--- config.mk ---
export PLATFORM = asap7
export DESIGN_NAME = jk_flop_bank
export DESIGN_NICKNAME = d
export VERILOG_FILES = /design/src/rtl/jk_flop_bank.sv
export SDC_FILE = /design/constraint.sdc
export NUM_CORES = 1
export LEC_CHECK = 0
export BUFFER_PORTS_ARGS = -buffer_cell BUFx2_ASAP7_75t_R
export CAP_MARGIN = 10
export CORE_MARGIN = 0.5
export CORE_UTILIZATION = 55
export CORNER = TC
export DETAILED_ROUTE_END_ITERATION = 16
export PLACE_DENSITY = 0.83
export SYNTH_ARGS = -nofsm -noshare
export SYNTH_HDL_FRONTEND = slang
export SYNTH_SLANG_ARGS = --single-unit
--- constraint.sdc ---
# times in ps, capacitances in fF
create_clock -name clk -period 940 [get_ports clk]
set_input_delay 188 -clock clk [delete_from_list [all_inputs] [get_ports clk]]
set_output_delay 188 -clock clk [all_outputs]
set_load 2 [all_outputs]
--- src/rtl/jk_flop_bank.sv ---
// ---------------------------------------------------------------------------
// jk_flop_bank
//
// A bank of WIDTH independent flip-flop channels that share one clock, one
// clock-enable and one function select. Each channel behaves as a JK, SR, D
// or T flop depending on mode. A parallel load overrides everything else.
// Also provided: a sticky per-channel flag for the forbidden SR input (S=R=1)
// and a saturating counter of channel bit changes.
//
// Parameters
//   WIDTH      number of flop channels (1..64)
//   CNT_W      width of the change counter (4..32)
//
// Ports
//   clk        rising-edge clock
//   rst_n      asynchronous active-low reset
//   en         bank clock-enable; q holds when low
//   mode       00 JK, 01 SR, 10 D, 11 T
//   j          per-channel J / S / D / T input
//   k          per-channel K / R input (unused in D and T modes)
//   load       synchronous parallel load, highest priority
//   load_data  parallel-load value
//   clr_flags  synchronous clear of the illegal flags
//   clr_cnt    synchronous clear of change_cnt
//   q          registered channel state
//   q_bar      combinational complement of q
//   illegal    sticky per-channel flag for SR input 11
//   change_cnt saturating count of q bit changes
// ---------------------------------------------------------------------------
module jk_flop_bank #(
    parameter int WIDTH = 8,
    parameter int CNT_W = 16
) (
    input  logic             clk,
    input  logic             rst_n,
    input  logic             en,
    input  logic [1:0]       mode,
    input  logic [WIDTH-1:0] j,
    input  logic [WIDTH-1:0] k,
    input  logic             load,
    input  logic [WIDTH-1:0] load_data,
    input  logic             clr_flags,
    input  logic             clr_cnt,
    output logic [WIDTH-1:0] q,
    output logic [WIDTH-1:0] q_bar,
    output logic [WIDTH-1:0] illegal,
    output logic [CNT_W-1:0] change_cnt
);

    typedef enum logic [1:0] {
        MODE_JK = 2'b00,
        MODE_SR = 2'b01,
        MODE_D  = 2'b10,
        MODE_T  = 2'b11
    } mode_t;

    // Popcount of up to 64 changed bits, and an adder wide enough that the
    // sum of counter and popcount can never overflow before it is clamped.
    localparam int PC_W  = $clog2(WIDTH + 1);
    localparam int SUM_W = CNT_W + PC_W;
    localparam logic [SUM_W-1:0] CNT_MAX = {{PC_W{1'b0}}, {CNT_W{1'b1}}};

    logic [WIDTH-1:0] q_reg;
    logic [WIDTH-1:0] q_next;
    logic [WIDTH-1:0] illegal_reg;
    logic [WIDTH-1:0] illegal_next;
    logic [WIDTH-1:0] illegal_set;
    logic [CNT_W-1:0] cnt_reg;
    logic [CNT_W-1:0] cnt_next;
    logic [PC_W-1:0]  pop_cnt;
    logic [SUM_W-1:0] cnt_sum;

    mode_t mode_sel;
    assign mode_sel = mode_t'(mode);

    // Per-channel next-state logic.
    genvar gi;
    generate
        for (gi = 0; gi < WIDTH; gi++) begin : g_bit
            logic bit_next;
            logic bit_set;

            always_comb begin
                bit_next = q_reg[gi];
                bit_set  = 1'b0;
                if (load) begin
                    bit_next = load_data[gi];
                end else if (en) begin
                    case (mode_sel)
                        MODE_JK: begin
                            case ({j[gi], k[gi]})
                                2'b01:   bit_next = 1'b0;
                                2'b10:   bit_next = 1'b1;
                                2'b11:   bit_next = ~q_reg[gi];
                                default: bit_next = q_reg[gi];
                            endcase
                        end
                        MODE_SR: begin
                            case ({j[gi], k[gi]})
                                2'b01:   bit_next = 1'b0;
                                2'b10:   bit_next = 1'b1;
                                // Forbidden combination: keep state, raise flag.
                                2'b11:   bit_set  = 1'b1;
                                default: bit_next = q_reg[gi];
                            endcase
                        end
                        MODE_D:  bit_next = j[gi];
                        MODE_T:  bit_next = q_reg[gi] ^ j[gi];
                        default: bit_next = q_reg[gi];
                    endcase
                end
            end

            assign q_next[gi]      = bit_next;
            assign illegal_set[gi] = bit_set;
        end
    endgenerate

    // A fresh SR-11 beats a simultaneous flag clear for that bit only.
    assign illegal_next = clr_flags ? illegal_set : (illegal_reg | illegal_set);

    // Count of bits that will change on this edge (load included).
    always_comb begin
        pop_cnt = '0;
        for (int i = 0; i < WIDTH; i++) begin
            pop_cnt = pop_cnt + PC_W'(q_next[i] ^ q_reg[i]);
        end
    end

    assign cnt_sum = {{PC_W{1'b0}}, cnt_reg} + {{CNT_W{1'b0}}, pop_cnt};

    always_comb begin
        cnt_next = cnt_reg;
        if (clr_cnt) begin
            cnt_next = '0;
        end else if (cnt_sum > CNT_MAX) begin
            cnt_next = CNT_MAX[CNT_W-1:0];
        end else begin
            cnt_next = cnt_sum[CNT_W-1:0];
        end
    end

    always_ff @(posedge clk or negedge rst_n) begin
        if (!rst_n) begin
            q_reg       <= '0;
            illegal_reg <= '0;
            cnt_reg     <= '0;
        end else begin
            q_reg       <= q_next;
            illegal_reg <= illegal_next;
            cnt_reg     <= cnt_next;
        end
    end

    assign q          = q_reg;
    assign q_bar      = ~q_reg;
    assign illegal    = illegal_reg;
    assign change_cnt = cnt_reg;

endmodule

Word level (Yosys, flattened, before mapping)
Index checks and enable logic that the tools add are counted.
{"block": "word_totals", "reg_bits": 32, "out_inout_bits": 40, "wordCells": 141}
{"block": "op_classes", "addsub": 8, "n_lt_le_gt_ge": 1, "eq_ne": 27, "n_mux": 75, "bitwise": 26, "reduce_logical": 1}
{"cell": "$mux W1", "count": 48}
{"cell": "$eq A2 B2 Y1 const B", "count": 18}
{"cell": "$mux W16", "count": 2}
{"cell": "$pmux W1 S4", "count": 8}
{"cell": "$pmux W1 S3", "count": 8}
{"cell": "$eq A2 B1 Y1 const B", "count": 9}
{"cell": "$add A16 B4 Y17", "count": 1}
{"cell": "$gt A17 B16 Y1 const B", "count": 1}
{"cell": "$add A4 B1 Y4", "count": 4}
{"cell": "$pmux W1 S2", "count": 8}
{"cell": "$xor A1 B1 Y1", "count": 16}
{"cell": "$mux W8", "count": 1}
{"cell": "$not A1 Y1", "count": 8}
{"cell": "$not A8 Y8", "count": 1}
{"cell": "$or A8 B8 Y8", "count": 1}
{"cell": "$add A3 B1 Y4", "count": 1}
{"cell": "$add A2 B1 Y3", "count": 1}
{"cell": "$add A1 B1 Y2", "count": 1}
{"cell": "$logic_not A2 Y1", "count": 1}

Logic depth before layout (Yosys ltp)
Gate-level depths: netlist (run 1).
{"block": "logic_depth", "depth_word": 17, "depth_mapped": 22, "depth_no_buf": 21}

Least setup slack after synthesis (run 1)
OpenSTA, ideal clock, no wires.
{"block": "synth_timing", "path_kind": "input to register", "start": "input mode[1]", "end": "register cnt_reg[5], in the netlist change_cnt[5]", "arrival_time_ps": 877.9, "slack_ps": 33.6, "path_stages": 22, "n_path_buf": 2, "cell_sequence": "BUFx2 > BUFx2 > XOR2x2 > AO21x1 > AO221x1 > OA21x2 > XNOR2x2 > FAx1 > INVx1 > FAx1 > INVx1 > FAx1 > FAx1 > INVx1 > OR2x2 > AO31x2 > OA211x2 > INVx1 > FAx1 > NOR2x1 > XNOR2x2 > AOI21x1"}
{"block": "synth_via", "elab_chain_cells": 16}
{"element": "start, declared", "line": "37", "source": "input logic [1:0] mode,"}
{"element": "$eq A2 B2 Y1, or another cell as far along", "line": "89", "source": "case (mode_sel)"}
{"element": "$pmux W1 S4 *", "line": "89"}
{"element": "$mux W1 *", "line": "88", "source": "end else if (en) begin"}
{"element": "$mux W1 *", "line": "86", "source": "if (load) begin"}
{"element": "net g_bit[0].bit_next", "line": "80", "source": "logic bit_next;"}
{"element": "$xor A1 B1 Y1 *", "line": "126", "source": "pop_cnt = pop_cnt + PC_W'(q_next[i] ^ q_reg[i]);"}
{"element": "$add A1 B1 Y2 *", "line": "126"}
{"element": "$add A2 B1 Y3 *", "line": "126"}
{"element": "$add A3 B1 Y4 *", "line": "126"}
{"element": "$add A4 B1 Y4 * (4 in series)", "line": "126"}
{"element": "$add A16 B4 Y17 *", "line": "130", "source": "assign cnt_sum = {{PC_W{1'b0}}, cnt_reg} + {{CNT_W{1'b0}}, pop_cnt};"}
{"element": "$gt A17 B16 Y1", "line": "136", "source": "end else if (cnt_sum > CNT_MAX) begin"}
{"element": "$mux W16 *", "line": "136"}
{"element": "$mux W16 *", "line": "134", "source": "if (clr_cnt) begin"}
{"element": "net cnt_next[5]", "line": "69", "source": "logic [CNT_W-1:0] cnt_next;"}
{"element": "end signal, assigned", "line": "151", "source": "cnt_reg <= cnt_next;"}
{"element": "end, declared", "line": "68", "source": "logic [CNT_W-1:0] cnt_reg;"}
Mark *: on every way through the listed nets, which the timed path passes. The rest lies on a longest branch.

Final worst setup path (run 1)
{"block": "layout_timing", "start": "input mode[1]", "end": "register cnt_reg[1], in the netlist change_cnt[1]"}
{"element": "$eq A2 B2 Y1, or another cell as far along", "line": "89"}
{"element": "$pmux W1 S4 *", "line": "89"}
{"element": "$mux W1 *", "line": "88"}
{"element": "$mux W1 *", "line": "86"}
{"element": "net g_bit[2].bit_next", "line": "80"}
{"element": "$xor A1 B1 Y1 *", "line": "126"}
{"element": "$add A2 B1 Y3 *", "line": "126"}
{"element": "$add A3 B1 Y4 *", "line": "126"}
{"element": "$add A4 B1 Y4 * (4 in series)", "line": "126"}
{"element": "$add A16 B4 Y17 *", "line": "130"}
{"element": "$gt A17 B16 Y1", "line": "136"}
{"element": "$mux W16 *", "line": "136"}
{"element": "$mux W16 *", "line": "134"}
{"element": "net cnt_next[1]", "line": "69"}
Marked as above.

==> impl_metrics.py, run 1 <==
metrics = {
    "synthesis": {
        "yosys.area.top_type_share": 0.336,
        "yosys-top-cells-count": "INVx1, DFFASRHQNx1, AO21x1",
        "yosys.area.top_type": "DFFASRHQNx1",
        "synth.cell_area_sq_um": 36.1,
        "synth-warning-count": 1,
        "synthTopCellsByArea": "DFFASRHQNx1, XNOR2x2, INVx1",
        "avgSynthCellArea_sq_um": 0.135,
        "synth.ff_latch_count": 32,
        "synthDistinctLibCells": 35,
        "async_flop_share": 1.00,
        "syn_inst": 267,
        "yosysMostFrequentCell": "INVx1",
        "synth_seq_area_share": 0.336,
        "synth-main-ff-cell": "DFFASRHQNx1",
    },
    "cts": {
        "clockRootBuffer": "BUFx2",
        "h-tree-depth": 2,
        "clk_pin_slew_ps": 30,
        "postCtsSetupRepairBufs": 0,
        "cts_tree": "built",
        "numCtsBuffers": 5,
        "cts_max_path_buffers": 2,
        "insertion_delay_ps": 51,
        "postCtsHoldBufs": 0,
        "cts-resized-gates": 0,
        "cts_sinks": 32,
    },
    "sta": {
        "tns_ps": 0,
        "relSlewSlack": 0.548,
        "setup-violations-final": 0,
        "period_needed_ps": 870,
        "skew_ps": 5.78,
        "final_hold_viol_count": 0,
        "final_max_slew_viol_count": 0,
        "fin_crit_sh": 0.926,
        "worst_pin_slew_ps": 145,
        "fmax_mhz": 1150,
        "rsz0062_at_grt": "false",
    },
    "global_route": {
        "gr-total-overflow": 0,
        "grt_pass1_wl_um": 1130,
        "grtUsageTotal": 0.109,
        "grt_pass1_vias": 2686,
        "grt_max_degree": 33,
    },
    "critical_path": {
        "critPathLaunchType": "input port",
        "cp.required_ps": 969,
        "worst_r2r_endpoint": "change_cnt[1]$_DFF_PN0_",
        "path_max_fanout": 13,
        "end_kind": "flop",
        "critPathKind": "input port to flop",
        "r2r_setup_slack_ps": 174,
        "worst_ep_arrival_time_ps": 899,
        "reg2reg_from": "q[2]$_DFF_PN0_",
        "reg2regPathDepth": 18,
    },
    "power": {
        "powerDensity_mw_per_mm2": 4120,
        "total_power_mw": 0.181,
        "peakVddDrop_v": 0.00161,
        "power_leakage_nw": 29.7,
    },
    "route": {
        "dr_total_vias": 2904,
        "ant_nets": 0,
        "wl_per_cell_um": 1.67,
        "drc": 0,
        "dr_wl_m3_um": 346,
        "wirelength_um": 716,
        "wl_m4_um": 82,
        "top_layer_used": "M5",
        "dr.pass1.iters": 4,
        "first_iter_violations": 60,
        "wl_m2_um": 251,
        "via_per_inst": 6.79,
    },
    "finish": {
        "multi_input_area_sq_um": 20.1,
        "drive_above_1_share": 0.389,
        "largest_register_ff_count": 16,
        "nFillCells": 343,
        "antenna-diode-count": 0,
        "final_nets": 410,
        "syn_to_final_growth_pct": 22.0,
        "seqCellArea_sq_um": 12.1,
    },
    "hold_path": {
        "min_from": "change_cnt[15]$_DFF_PN0_",
        "hold_path_end": "change_cnt[15]$_DFF_PN0_",
        "hold_depth": 1,
        "hold_class": "flop to flop",
    },
    "floorplanning": {
        "die_w_um": 9.10,
        "dieHeight_um": 9.10,
        "io_pins": 72,
        "core_sq_um": 63.0,
        "row_count": 29,
        "start_util": 0.573,
        "dieArea_sq_um": 82.8,
    },
    "placed_design": {
        "gp_congestion": 0.553,
        "port_buffers": 71,
        "place_hpwl_um": 570,
    },
    "outcome": {
        "status": "complete, no violations",
    },
    "flow_run": {
        "drv_cap": 0,
    },
}
power by group:
group / total (mW) / switching [mW] / internal [mW]
clock network: 0.0183 / 0.0128 / 0.00548
registers: 0.0405 / 0.00707 / 0.0335
logic: 0.123 / 0.0634 / 0.0593
worst max-delay path by stage:
stage / from / endpoint
after floorplan: mode[1] / change_cnt[5]$_DFF_PN0_
after CTS: mode[1] / change_cnt[5]$_DFF_PN0_
after global routing: mode[1] / change_cnt[14]$_DFF_PN0_
after detailed placement: mode[1] / change_cnt[5]$_DFF_PN0_
after global placement: mode[1] / change_cnt[5]$_DFF_PN0_
final: mode[1] / change_cnt[1]$_DFF_PN0_
metrics by stage:
stage / std cells / hold WS [ps] / utilization / setup slack [ps] / instance area, sq um
floorplan: 298 / 59.3 / - / 33.6 / 37.4
global placement: 421 / 62.2 / 0.690 / -38.4 / 43.5
detailed placement: 421 / 62.5 / 0.690 / -48.7 / 43.5
CTS: 426 / 61.6 / 0.696 / 7.04 / 43.8
global route: 428 / 65.1 / 0.699 / 47.7 / 44.0
finish: 428 / 62.2 / 0.699 / 69.6 / 44.0
worst max-delay path: stages:
cell and delay (ps):
BUFx2 33, BUFx3 34, OAI21x1 14, AO21x1 18, AO221x1 26, OA21x2 25, XNOR2x2 39, FAx1 63
INVx1 19, FAx1 77, INVx1 20, FAx1 75, FAx1 33, INVx1 24, OR2x2 29, AO31x2 28
AND3x1 38, OR4x1 84, AOI21x1 24
cell usage in the layout (no fill, tap or decap), types with 11 or more instances in the layout:
| cell | instances |
|---|---|
| OR3x1 | 12 |
| AOI21x1 | 11 |
| XNOR2x2 | 15 |
| BUFx2 | 76 |
| TIEHIx1 | 32 |
| OAI21x1 | 11 |
| INVx1 | 52 |
| AO21x1 | 17 |
| OA211x2 | 12 |
| DFFASRHQNx1 | 32 |
cell type report:
type / instances / area share
Clock buffer: 5 / 0.00828
Inverter: 53 / 0.0530
Multi-Input combinational cell: 168 / 0.457
Sequential cell: 32 / 0.276
Tap cell: 58 / 0.0384
Tie cell: 32 / 0.0318
Timing Repair Buffer: 80 / 0.135
cells by family after synthesis:
| group | Yosys count | share of synthesized area |
|---|---|---|
| compound gates | 83 | 0.269 |
| xor+xnor | 24 | 0.107 |
| fa+ha+maj | 7 | 0.0376 |
| buf+inv | 66 | 0.104 |
| flops | 32 | 0.336 |
| other cells | 1 | 0.00121 |
| simple gates | 54 | 0.144 |
routing by layer:
layer,global-route usage,vias to the layer above
M7,0,-
M6,0,0
M5,0.0354,0
M4,0.0319,52
M3,0.221,233
M2,0.242,1534
M1,-,1085
(Power assumes the default switching activity.)
==> run 2: changes to the inputs <==
--- a/config.mk
+++ b/config.mk
@@ -7,11 +7,14 @@
 export LEC_CHECK = 0
 export BUFFER_PORTS_ARGS = -buffer_cell BUFx2_ASAP7_75t_R
 export CAP_MARGIN = 10
+export CELL_PAD_IN_SITES_DETAIL_PLACEMENT = 0
+export CELL_PAD_IN_SITES_GLOBAL_PLACEMENT = 1
 export CORE_MARGIN = 0.5
-export CORE_UTILIZATION = 55
+export CORE_UTILIZATION = 42
 export CORNER = TC
+export CTS_CLUSTER_DIAMETER = 10
 export DETAILED_ROUTE_END_ITERATION = 16
-export PLACE_DENSITY = 0.83
+export PLACE_DENSITY_LB_ADDON = 0.1
 export SYNTH_ARGS = -nofsm -noshare
 export SYNTH_HDL_FRONTEND = slang
 export SYNTH_SLANG_ARGS = --single-unit
==> run 2 against run 1 <==
- global-route usage is 2.1 points lower
- clock power is 44% higher
- combinational power barely moved
- sequential share of layout area fell by 0.13 points
- die area rose by 27%
- core utilization fell by 17 points
- routed wire length increased by 3.6%
- sequential power hardly changed
- non-clock buffer count is 5 lower
- critical path type unchanged
- highest routed layer unchanged
==> impl_metrics.py, run 2 (same netlist as run 1, synthesis figures left out) <==
metrics = {
    "outcome": {
        "status": "complete, no violations",
    },
    "critical_path": {
        "crit_family": "adder cells",
        "worst_ep_arrival_time_ps": 873,
        "crit_chain": "BUFx2, INVx1, AO21x1, NAND2x1, AO221x1, OA21x2, XNOR2x2, FAx1, INVx1, FAx1, INVx1, FAx1, FAx1, INVx1, FAx1, INVx1, AO22x1, OR3x1, OR5x1, NAND2x1, OA211x2",
        "critPathLaunchType": "input port",
        "critPathKind": "input port to flop",
        "max_stage_delay_ps": 76,
        "endpoint": "change_cnt[14]$_DFF_PN0_",
        "startpoint": "mode[1]",
        "worst_r2r_endpoint": "change_cnt[14]$_DFF_PN0_",
        "r2r_setup_slack_ps": 195,
        "end_kind": "flop",
        "cp.required_ps": 976,
        "path_max_fanout": 8,
        "path_buf_inv": 6,
        "crit_path_top_delay_cell": "FAx1",
        "cp.depth": 21,
        "reg2reg_from": "q[0]$_DFF_PN0_",
        "reg2regPathDepth": 20,
    },
    "finish": {
        "largest_register_ff_count": 16,
        "drive_above_1_share": 0.386,
        "final_nets": 405,
        "final_cell_mix": "BUFx2, INVx1, DFFASRHQNx1, TIEHIx1, AO21x1",
        "antenna-diode-count": 0,
        "syn_to_final_growth_pct": 22.6,
        "stdcell_count": 436,
        "multi_input_area_sq_um": 20.1,
        "layout_commonest_cell": "BUFx2",
        "final_core_util": 0.525,
        "seqCellArea_sq_um": 12.1,
        "nFillCells": 499,
    },
    "cts": {
        "insertion_delay_ps": 53,
        "cts_sinks": 32,
        "h-tree-depth": 2,
        "clockRootBuffer": "BUFx2",
        "numCtsBuffers": 5,
        "cts_tree": "built",
        "clk_pin_slew_ps": 35,
        "cts-resized-gates": 0,
        "postCtsHoldBufs": 0,
        "postCtsSetupRepairBufs": 0,
        "cts_max_path_buffers": 2,
    },
    "power": {
        "combPwrFrac": 0.651,
        "clock_power_share": 0.138,
        "power.internal_mw": 0.105,
        "pwr-share-seq": 0.212,
        "p_sw_mw": 0.0867,
        "powerDensity_mw_per_mm2": 4330,
        "total_power_mw": 0.192,
        "power_leakage_nw": 29.7,
        "p_sw_frac": 0.453,
        "peakVddDrop_v": 0.00120,
    },
    "global_route": {
        "grt_pass1_wl_um": 1230,
        "gr-total-overflow": 0,
        "grtUsageTotal": 0.0881,
        "grt_max_degree": 33,
        "grt_pass1_vias": 2756,
    },
    "floorplanning": {
        "core_sq_um": 84.3,
        "row_count": 34,
        "die_w_um": 10.3,
        "io_pins": 72,
        "start_util": 0.428,
        "dieArea_sq_um": 105,
        "dieHeight_um": 10.3,
    },
    "sta": {
        "skew_ps": 5.00,
        "fin_crit_sh": 0.890,
        "setup-violations-final": 0,
        "tns_ps": 0,
        "relSlewSlack": 0.536,
        "final_hold_viol_count": 0,
        "fmax_mhz": 1200,
        "period_needed_ps": 836,
        "rsz0062_at_grt": "false",
        "final_max_slew_viol_count": 0,
        "worst_pin_slew_ps": 148,
    },
    "flow_run": {
        "drv_cap": 0,
    },
    "placed_design": {
        "dpl.cell_count": 428,
        "place_hpwl_um": 577,
        "port_buffers": 71,
        "gp_congestion": 0.530,
    },
    "route": {
        "first_iter_violations": 85,
        "wirelength_um": 742,
        "dr_total_vias": 2843,
        "wl_per_cell_um": 1.70,
        "via_per_inst": 6.52,
        "dr.pass1.iters": 3,
        "ant_nets": 0,
        "drc": 0,
    },
    "hold_path": {
        "hold_class": "flop to flop",
    },
}
run 2: cell count changes in the layout (fill, tap and decap cells not counted), sizes merged:
cell,before,now
BUF,85,82
INV,53,54
run 2: power groups by stage:
stage / logic (mW) / clock network (mW) / registers, mW
after floorplan: 0.115 / 0 / 0.0385
after global placement: 0.124 / 0 / 0.0415
after detailed placement: 0.124 / 0 / 0.0415
after CTS: 0.125 / 0.0270 / 0.0406
after global routing: 0.130 / 0.0281 / 0.0410
final: 0.125 / 0.0264 / 0.0406
run 2: cell type report:
| cell class | instances | share of cell area |
|---|---|---|
| repair buffers | 75 | 0.125 |
| multi-input cells | 168 | 0.455 |
| inverters | 53 | 0.0528 |
| clock inverters | 1 | 0.00165 |
| clock buffers | 7 | 0.0145 |
| tie cells | 32 | 0.0317 |
| flip-flops and latches | 32 | 0.274 |
| well taps | 68 | 0.0448 |
run 2: per-stage QoR:
| stage | hold WS [ps] | setup WS (ps) | cell area (sq um) |
|---|---|---|---|
| detailed placement | 62.2 | 49.4 | 43.5 |
| floorplan | 59.3 | 33.6 | 37.4 |
| finish | 60.5 | 104 | 44.2 |
| global route | 63.1 | 76.6 | 44.2 |
| CTS | 60.6 | 103 | 44.2 |
| global placement | 61.4 | 58.2 | 43.5 |
run 2: how the worst min path moves through the flow:
stage	start	end	slack [ps]	cells after the start
global route	change_cnt[15]$_DFF_PN0_	change_cnt[15]$_DFF_PN0_	63	1
detailed placement	change_cnt[15]$_DFF_PN0_	change_cnt[15]$_DFF_PN0_	62	1
floorplan	change_cnt[15]$_DFF_PN0_	change_cnt[15]$_DFF_PN0_	59	1
finish	change_cnt[15]$_DFF_PN0_	change_cnt[15]$_DFF_PN0_	60	1
CTS	change_cnt[15]$_DFF_PN0_	change_cnt[15]$_DFF_PN0_	61	1
global placement	change_cnt[15]$_DFF_PN0_	change_cnt[15]$_DFF_PN0_	61	1
run 2: layer usage:
layer  up-vias  routed length [um]  global-route usage  part of all wire
M3         156                 378               0.181              0.51
M6           0                   0                   0                 0
M2        1574                 285               0.193              0.38
M4          35                  58              0.0311             0.078
M1        1078                   -                   -                 -
M7           -                   0                   0                 0
M5           0                  19              0.0237             0.026
==> run 3: changes to the inputs <==
--- a/config.mk
+++ b/config.mk
@@ -14,6 +14,7 @@
 export CORNER = TC
 export CTS_CLUSTER_DIAMETER = 10
 export DETAILED_ROUTE_END_ITERATION = 16
+export GPL_TIMING_DRIVEN = 0
 export PLACE_DENSITY_LB_ADDON = 0.1
 export SYNTH_ARGS = -nofsm -noshare
 export SYNTH_HDL_FRONTEND = slang
==> run 3 against run 2 <==
- clock skew rose by 0.36 ps
- hold slack lost 0.45 ps
- non-clock buffer count is 7 higher
- sequential share of layout area shrank 0.58 points
- via count rose by 1.2%
- clock power up 2%
- maximum frequency fell by 5.8%
- highest routed layer unchanged
==> impl_metrics.py, run 3 (same netlist as run 1, synthesis figures left out) <==
metrics = {
    "sta": {
        "fmax_mhz": 1130,
        "period_needed_ps": 888,
        "worst_pin_slew_ps": 147,
        "setup-violations-final": 0,
        "skew_ps": 5.36,
        "rsz0062_at_grt": "false",
        "holdWs_ps": 60.0,
        "relSlewSlack": 0.539,
        "final_max_slew_viol_count": 0,
        "fin_crit_sh": 0.945,
        "final_hold_viol_count": 0,
    },
    "critical_path": {
        "r2r_setup_slack_ps": 178,
        "worst_r2r_endpoint": "change_cnt[14]$_DFF_PN0_",
        "reg2regPathDepth": 20,
        "reg2reg_from": "q[0]$_DFF_PN0_",
        "critPathLaunchType": "input port",
        "startpoint": "mode[1]",
        "critPathKind": "input port to flop",
        "path_max_fanout": 10,
        "cp.required_ps": 978,
        "worst_ep_arrival_time_ps": 926,
        "end_kind": "flop",
    },
    "cts": {
        "cts_sinks": 32,
        "numCtsBuffers": 5,
        "postCtsHoldBufs": 0,
        "cts_tree": "built",
        "insertion_delay_ps": 54,
        "clk_pin_slew_ps": 38,
        "h-tree-depth": 2,
        "postCtsSetupRepairBufs": 0,
        "cts-resized-gates": 0,
        "clockRootBuffer": "BUFx2",
        "cts_max_path_buffers": 2,
    },
    "finish": {
        "fin_area_sq_um": 45.2,
        "antenna-diode-count": 0,
        "final_nets": 412,
        "final_core_util": 0.536,
        "syn_to_final_growth_pct": 25.2,
        "largest_register_ff_count": 16,
        "final_cell_mix": "BUFx2, INVx1, DFFASRHQNx1, TIEHIx1, AO21x1",
        "drive_above_1_share": 0.397,
        "layout_commonest_cell": "BUFx2",
    },
    "floorplanning": {
        "die_w_um": 10.3,
        "dieHeight_um": 10.3,
        "core_sq_um": 84.3,
        "start_util": 0.428,
        "io_pins": 72,
        "dieArea_sq_um": 105,
        "row_count": 34,
    },
    "route": {
        "ant_nets": 0,
        "wl_per_cell_um": 1.68,
        "first_iter_violations": 42,
        "dr.pass1.iters": 4,
        "wirelength_um": 745,
        "drc": 0,
        "dr_total_vias": 2877,
        "via_per_inst": 6.49,
    },
    "power": {
        "power_leakage_nw": 31.4,
        "peakVddDrop_v": 0.00135,
        "total_power_mw": 0.197,
        "powerDensity_mw_per_mm2": 4360,
    },
    "hold_path": {
        "min_from": "change_cnt[15]$_DFF_PN0_",
        "hold_depth": 1,
        "hold_class": "flop to flop",
        "hold_path_end": "change_cnt[15]$_DFF_PN0_",
    },
    "global_route": {
        "grtUsageTotal": 0.0896,
        "grt_pass1_vias": 2820,
        "grt_max_degree": 33,
        "gr-total-overflow": 0,
        "grt_pass1_wl_um": 1250,
    },
    "placed_design": {
        "placed_area_sq_um": 44.4,
        "gp_congestion": 0.523,
        "port_buffers": 69,
        "place_hpwl_um": 579,
    },
    "flow_run": {
        "drv_cap": 0,
    },
    "outcome": {
        "status": "complete, no violations",
    },
}
## run 3: worst max-delay path, cell delays in order
cell and delay, ps:
BUFx2 25, BUFx2 42, XOR2x2 42, AO21x1 18, AO221x1 25, OA21x2 25
XNOR2x2 39, FAx1 60, INVx1 20, FAx1 76, INVx1 19, FAx1 75
FAx1 32, INVx1 24, FAx1 34, INVx1 17, AO22x1 32, OR3x1 36
OR5x1 51, NAND2x1 12, OA211x2 28
## run 3: per-stage QoR
stage | setup slack, ps | setup TNS, ps | std cells
after global routing | 23.3 | 0 | 443
after global placement | -8.45 | -16.7 | 435
after floorplan | 33.6 | 0 | 298
final | 51.9 | 0 | 443
after CTS | 49.6 | 0 | 443
after detailed placement | -11.5 | -20.4 | 435
## run 3: how the worst max path moves through the flow
stage / cells after the start / to / slack (ps)
after global routing: 21 / change_cnt[14]$_DFF_PN0_ / 23
after floorplan: 22 / change_cnt[5]$_DFF_PN0_ / 34
final: 21 / change_cnt[14]$_DFF_PN0_ / 52
after global placement: 22 / change_cnt[5]$_DFF_PN0_ / -8
after CTS: 21 / change_cnt[14]$_DFF_PN0_ / 50
after detailed placement: 22 / change_cnt[5]$_DFF_PN0_ / -12
## run 3: layout make-up
type                    count  area, sq um
repair buffers             69         5.03
multi-input cells         168         20.1
well taps                  68         1.98
tie cells                  32         1.40
inverters                  53         2.33
plain buffers              13         1.43
fillers                   497         39.1
clock inverters             2        0.160
flip-flops and latches     32         12.1
clock buffers               6        0.569
## run 3: where the power goes
group / internal (mW) / leakage [nW] / switching, mW / total [mW]
clock: 0.0108 / 0.827 / 0.0161 / 0.0269
sequential: 0.0333 / 4.95 / 0.00424 / 0.0376
combinational: 0.0655 / 25.6 / 0.0671 / 0.133
## run 3: metal layers
layer	up-vias	wire length (um)	GRT usage
M5	0	24	0.0276
M7	-	0	0
M1	1091	-	-
M4	35	62	0.0326
M3	168	378	0.187
M6	0	0	0
M2	1583	280	0.189
